`src/rtl/ex_hazard_ctrl_if.sv`:
```
// ID-to-hazard-controller bundle: decoded operand/dest info in,
// stall/bubble and EX operand forward selects out.
interface ex_hazard_ctrl_if #(
  parameter int REG_AW = 5
);
  logic              id_valid;
  logic [REG_AW-1:0] id_rs;
  logic [REG_AW-1:0] id_rt;
  logic              id_use_rs;
  logic              id_use_rt;
  logic [REG_AW-1:0] id_dst;
  logic              id_we;
  logic              id_load;
  logic              id_muldiv;
  logic              flush;
  logic              stall;
  logic              bubble;
  logic [1:0]        fwd_a_sel;
  logic [1:0]        fwd_b_sel;

  modport master (
    output id_valid, id_rs, id_rt, id_use_rs, id_use_rt,
    output id_dst, id_we, id_load, id_muldiv, flush,
    input  stall, bubble, fwd_a_sel, fwd_b_sel
  );

  modport slave (
    input  id_valid, id_rs, id_rt, id_use_rs, id_use_rt,
    input  id_dst, id_we, id_load, id_muldiv, flush,
    output stall, bubble, fwd_a_sel, fwd_b_sel
  );
endinterface

```
`src/rtl/ex_hazard_ctrl.sv`:
```
// EX-stage hazard/forwarding controller (load-use stall, ALU A/B selects).
// Define EX_HAZARD_MULDIV_STALL_EN to stall ID while a mult/div occupies EX.
module ex_hazard_ctrl #(
  parameter int REG_AW     = 5,
  parameter int MULDIV_LAT = 4
) (
  input logic              clk,
  input logic              rst,
  ex_hazard_ctrl_if.slave  bus
);

  logic [REG_AW-1:0] r_ex_dst;
  logic              r_ex_we;
  logic              r_ex_load;
  logic [REG_AW-1:0] r_mem_dst;
  logic              r_mem_we;
  logic [REG_AW-1:0] r_wb_dst;
  logic              r_wb_we;
  logic [1:0]        r_fwd_a;
  logic [1:0]        r_fwd_b;

  logic              w_hit_rs;
  logic              w_hit_rt;
  logic              w_hazard;
  logic              w_md_stall;
  logic              w_stall;
  logic              w_enter;
  logic [1:0]        w_sel_a;
  logic [1:0]        w_sel_b;

  function automatic logic [1:0] f_sel(
    input logic              use_r,
    input logic [REG_AW-1:0] r,
    input logic [REG_AW-1:0] ex_dst,
    input logic              ex_we,
    input logic              ex_load,
    input logic [REG_AW-1:0] mem_dst,
    input logic              mem_we
  );
    logic [1:0] s;
    s = 2'b00;
    if (use_r && r != '0) begin
      if (ex_we && !ex_load && r == ex_dst)
        s = 2'b01;
      else if (mem_we && r == mem_dst)
        s = 2'b10;
    end
    return s;
  endfunction

  assign w_hit_rs = bus.id_use_rs && (bus.id_rs == r_ex_dst);
  assign w_hit_rt = bus.id_use_rt && (bus.id_rt == r_ex_dst);
  assign w_hazard = bus.id_valid && r_ex_load && r_ex_we &&
                    (r_ex_dst != '0) && (w_hit_rs || w_hit_rt);

`ifdef EX_HAZARD_MULDIV_STALL_EN
  logic [2:0] r_busy;

  assign w_md_stall = bus.id_valid && (r_busy != 3'd0);

  // Flush does not clear the countdown; the unit is still busy
  always_ff @(posedge clk or posedge rst) begin
    if (rst)
      r_busy <= 3'd0;
    else if (w_enter && bus.id_muldiv)
      r_busy <= 3'(MULDIV_LAT - 1);
    else if (r_busy != 3'd0)
      r_busy <= r_busy - 3'd1;
  end
`else
  logic [3:0] w_unused_md;

  assign w_md_stall  = 1'b0;
  assign w_unused_md = {bus.id_muldiv, 3'(MULDIV_LAT)};
`endif

  // Flush wins over any stall source
  assign w_stall = (w_hazard || w_md_stall) && !bus.flush;
  assign w_enter = bus.id_valid && !w_stall && !bus.flush;

  assign w_sel_a = f_sel(bus.id_use_rs, bus.id_rs, r_ex_dst,
                         r_ex_we, r_ex_load, r_mem_dst, r_mem_we);
  assign w_sel_b = f_sel(bus.id_use_rt, bus.id_rt, r_ex_dst,
                         r_ex_we, r_ex_load, r_mem_dst, r_mem_we);

  always_ff @(posedge clk or posedge rst) begin
    if (rst) begin
      r_ex_dst  <= '0;
      r_ex_we   <= 1'b0;
      r_ex_load <= 1'b0;
      r_mem_dst <= '0;
      r_mem_we  <= 1'b0;
      r_wb_dst  <= '0;
      r_wb_we   <= 1'b0;
      r_fwd_a   <= 2'b00;
      r_fwd_b   <= 2'b00;
    end else begin
      r_wb_dst  <= r_mem_dst;
      r_wb_we   <= r_mem_we;
      r_mem_dst <= r_ex_dst;
      r_mem_we  <= r_ex_we;
      if (w_enter) begin
        r_ex_dst  <= bus.id_dst;
        r_ex_we   <= bus.id_we;
        r_ex_load <= bus.id_load;
        r_fwd_a   <= w_sel_a;
        r_fwd_b   <= w_sel_b;
      end else begin
        r_ex_dst  <= '0;
        r_ex_we   <= 1'b0;
        r_ex_load <= 1'b0;
        r_fwd_a   <= 2'b00;
        r_fwd_b   <= 2'b00;
      end
    end
  end

  // WB slot is debug-only: the register file is write-through
  logic [REG_AW:0] w_unused_wb;
  assign w_unused_wb = {r_wb_dst, r_wb_we};

  assign bus.stall     = w_stall;
  assign bus.bubble    = w_stall;
  assign bus.fwd_a_sel = r_fwd_a;
  assign bus.fwd_b_sel = r_fwd_b;

endmodule
```
`src/flat_wrapper.sv`:
```
// flat-port wrapper written by rule: the top's interface ports become plain ports
module ex_hazard_ctrl_flat 
#(
  parameter int REG_AW     = 5,
  parameter int MULDIV_LAT = 4
)
  (clk, rst, bus_id_valid, bus_id_rs, bus_id_rt, bus_id_use_rs, bus_id_use_rt, bus_id_dst, bus_id_we, bus_id_load, bus_id_muldiv, bus_flush, bus_stall, bus_bubble, bus_fwd_a_sel, bus_fwd_b_sel);
  ex_hazard_ctrl_if #(.REG_AW(REG_AW)) bus_i ();
  input logic clk;
  input logic rst;
  input wire logic [$bits(bus_i.id_valid)-1:0] bus_id_valid;
  input wire logic [$bits(bus_i.id_rs)-1:0] bus_id_rs;
  input wire logic [$bits(bus_i.id_rt)-1:0] bus_id_rt;
  input wire logic [$bits(bus_i.id_use_rs)-1:0] bus_id_use_rs;
  input wire logic [$bits(bus_i.id_use_rt)-1:0] bus_id_use_rt;
  input wire logic [$bits(bus_i.id_dst)-1:0] bus_id_dst;
  input wire logic [$bits(bus_i.id_we)-1:0] bus_id_we;
  input wire logic [$bits(bus_i.id_load)-1:0] bus_id_load;
  input wire logic [$bits(bus_i.id_muldiv)-1:0] bus_id_muldiv;
  input wire logic [$bits(bus_i.flush)-1:0] bus_flush;
  output wire logic [$bits(bus_i.stall)-1:0] bus_stall;
  output wire logic [$bits(bus_i.bubble)-1:0] bus_bubble;
  output wire logic [$bits(bus_i.fwd_a_sel)-1:0] bus_fwd_a_sel;
  output wire logic [$bits(bus_i.fwd_b_sel)-1:0] bus_fwd_b_sel;
  assign bus_i.id_valid = bus_id_valid;
  assign bus_i.id_rs = bus_id_rs;
  assign bus_i.id_rt = bus_id_rt;
  assign bus_i.id_use_rs = bus_id_use_rs;
  assign bus_i.id_use_rt = bus_id_use_rt;
  assign bus_i.id_dst = bus_id_dst;
  assign bus_i.id_we = bus_id_we;
  assign bus_i.id_load = bus_id_load;
  assign bus_i.id_muldiv = bus_id_muldiv;
  assign bus_i.flush = bus_flush;
  assign bus_stall = bus_i.stall;
  assign bus_bubble = bus_i.bubble;
  assign bus_fwd_a_sel = bus_i.fwd_a_sel;
  assign bus_fwd_b_sel = bus_i.fwd_b_sel;
  ex_hazard_ctrl #(.REG_AW(REG_AW), .MULDIV_LAT(MULDIV_LAT)) u_core (.clk(clk), .rst(rst), .bus(bus_i));
endmodule
```
`config.mk`:
```
export PLATFORM = asap7
export DESIGN_NAME = ex_hazard_ctrl_flat
export DESIGN_NICKNAME = d
export VERILOG_FILES = /design/src/rtl/ex_hazard_ctrl_if.sv /design/src/rtl/ex_hazard_ctrl.sv /design/src/flat_wrapper.sv
export SDC_FILE = /design/constraint.sdc
export NUM_CORES = 1
export LEC_CHECK = 0
export BUFFER_PORTS_ARGS = -buffer_cell BUFx2_ASAP7_75t_R
export CAP_MARGIN = 40
export CORE_AREA = 1 1 8 8.2
export CORNER = WC
export DETAILED_ROUTE_END_ITERATION = 10
export DIE_AREA = 0 0 9 9.2
export PLACE_DENSITY = 0.49
export SLEW_MARGIN = 0
export SYNTH_ARGS = -nofsm -noshare
export SYNTH_HDL_FRONTEND = slang
export SYNTH_SLANG_ARGS = --single-unit
```
`constraint.sdc`:
```
# times in ps, capacitances in fF
create_clock -name clk -period 1284 [get_ports clk]
set_clock_uncertainty 15 [all_clocks]
set_input_delay 256.8 -clock clk [delete_from_list [all_inputs] [get_ports clk]]
set_output_delay 256.8 -clock clk [all_outputs]
set_load 1 [all_outputs]
```
==> results.yml <==
outcome:
  status: "completed"
cts:
  cts_buffers: 3
  cts.path.max_buffers: 2
  clk_pin_slew_ps: 48
  clock-sinks: 17
  ctsResizeCount: 0
  cts_tree: "built"
  h-tree-depth: 1
  cts_root_buf: "BUFx2"
  cts_hold_buf: 0
  cts_setup_buffers: 0
  clock_latency_ps: 67
worst_setup_path:
  r2r-start: "u_core.r_ex_dst[0]"
  cp-startpoint: "bus_id_rt[1]"
  max_stage_delay_ps: 113
  path_delay_family: "simple AND/OR/NAND/NOR gates"
  crit_chain: "BUFx2, XOR2x2, AND5x2, AOI22x1, OR5x1, INVx1, BUFx2"
  cp.buffers_inverters: 3
  crit_fanout: 10
  critPathKind: "input pin to primary output"
  arrival_ps: 609
  path_common_cell: "BUFx2"
  cpMaxStageDelayCell: "OR5x1"
  worstSetupEndpointType: "primary output"
  cp.required_ps: 1012
  start_kind: "input pin"
timing:
  finalSetupTns_ps: 0
  rsz0062_at_grt: "false"
  setup_viol: 0
  worst_slew_pin_slew_ps: 218
  hold_viol: 0
  post-route-period-util: 0.686
  drv_slew: 0
  max_freq_mhz: 1130
  period_needed_ps: 881
  relSlewSlack: 0.319
place:
  dp.cells: 176
  port_buffers: 28
  hpwl_um: 219
  placed_area_um2: 17.9
  gp_congestion: 0.491
drt:
  routed_wl_um: 252
  drt_pass1_iterations: 2
  vias: 846
  drtAntennaViolNets: 0
  wl_per_cell_um: 1.40
  drt_first_iter_violations: 15
  drc: 0
  viasPerCell: 4.70
final_layout:
  multi_input_area_um2: 6.47
  final_cell_mix: "BUFx2, XOR2x2, DFFASRHQNx1, TIEHIx1, INVx1"
  final_area_um2: 18.3
  regArea_um2: 6.44
  area_delta_synth_final_pct: 31.6
  fillCellCount: 257
  nets: 153
  n_antenna_cell: 0
  drive_above_1_share: 0.453
  layout_commonest_cell: "BUFx2"
  stdcell_count: 180
hold_path:
  hp-start: "u_core.r_ex_we"
  hold_class: "flop to flop"
logic_synthesis:
  syn-instance-count: 83
  synth-seq-cells: 17
  synthSimpleGateAreaFrac: 0.217
  synth_compound_area_frac: 0.0178
  syn_area_um2: 13.9
  yosysUniqueCellTypes: 16
  yosysSeqAreaShare: 0.463
  synth_comb_area_leader: "XOR/XNOR gates"
  syn_avg_cell_area_um2: 0.168
  yosys_warnings: 1
  synth_xor_area_frac: 0.231
  synth_fa_ha_area_frac: 0
die:
  dieArea_um2: 82.8
  io_pins: 30
  die_y_um: 9.20
  rows: 26
  placeableCoreArea_um2: 48.9
  start_util: 0.284
  die_w_um: 9
pwr:
  powerDensity_mw_per_mm2: 1170
  power.leakage_uw: 0.151
  power.switching_uw: 6.33
  p_seq_frac: 0.382
  power_frac_comb: 0.224
  vdd_drop_max_mv: 0.231
  p_int_uw: 15.0
  clkPwrFrac: 0.394
  swShare: 0.295
global_route:
  track_usage: 0.0399
  grt_pass1_vias: 917
  grt-ovfl-total: 0
  grt_max_degree: 18
  grt_pass1_wl_um: 410
flow_run:
  maxCapViolations: 0
state kept, by name, summed over array words and instances (netlist names):
name                  cells
u_core.bus.fwd_a_sel      2
u_core.bus.fwd_b_sel      2
u_core.r_ex_dst           5
u_core.r_ex_load          1
u_core.r_ex_we            1
u_core.r_mem_dst          5
u_core.r_mem_we           1
cells by family (layout without fill, tap and decap cells):
group                  Yosys count  in the layout
flip-flops                      17             17
XOR/XNOR                        20             20
other                            1             17
buffers and inverters           18             47
AO/OA/AOI/OAI                    2              2
AND/OR/NAND/NOR                 25             25
synthesized netlist by cell type (all sizes together):
cell	n	area, um2
OR5	2	0.233
TIEHI	1	0.0437
OR4	1	0.102
AND4	4	0.408
AOI22	1	0.146
DFFASRHQN	17	6.44
NAND2	2	0.175
OA21	1	0.102
XOR2	20	3.21
BUF	3	0.292
INV	15	0.656
AND5	6	1.22
AND3	8	0.700
AND2	2	0.175
through the flow:
stage / power [uW] / setup slack (ps) / hold WS [ps] / utilization
after CTS: 21.7 / 400 / 63.9 / 0.374
after global routing: 22.2 / 388 / 67.8 / 0.374
after global placement: 13.2 / 405 / 61.8 / 0.366
final: 21.5 / 403 / 62.8 / 0.374
after floorplan: 11.7 / 470 / 59.4 / -
after detailed placement: 13.3 / 402 / 64.7 / 0.366
power groups by stage:
| stage | Sequential (uW) | Clock, uW | Combinational (uW) |
|---|---|---|---|
| CTS | 8.22 | 8.59 | 4.84 |
| global route | 8.24 | 8.90 | 5.03 |
| detailed placement | 8.46 | 0 | 4.83 |
| floorplan | 8.37 | 0 | 3.37 |
| global placement | 8.46 | 0 | 4.79 |
| finish | 8.20 | 8.45 | 4.80 |
final cells by class:
class	count	share of cell area
Inverter	15	0.0359
Tap cell	52	0.0829
Clock buffer	4	0.0231
Timing Repair Buffer	28	0.112
Multi-Input combinational cell	47	0.354
Sequential cell	17	0.352
Tie cell	17	0.0406
path summary, 6_finish.rpt:
path                       depth (start not counted)  slack (ps)                       to
max                                                7         403               bus_bubble
min                                                1          63          u_core.r_mem_we
max reg2reg                                        5         818  u_core.bus.fwd_b_sel[1]
min reg2reg                                        1          63          u_core.r_mem_we
max in group asynchronous                          2         986      u_core.r_mem_dst[3]
min in group asynchronous                          2         222       u_core.r_ex_dst[2]
routing by layer:
metal	wire (um)	GRT usage	up-vias
M7	0	0	-
M6	0	0	0
M5	17	0.0208	0
M4	26	0.0230	15
M3	121	0.0804	34
M2	86	0.0712	450
M1	-	-	347
(Power assumes the default switching activity.)
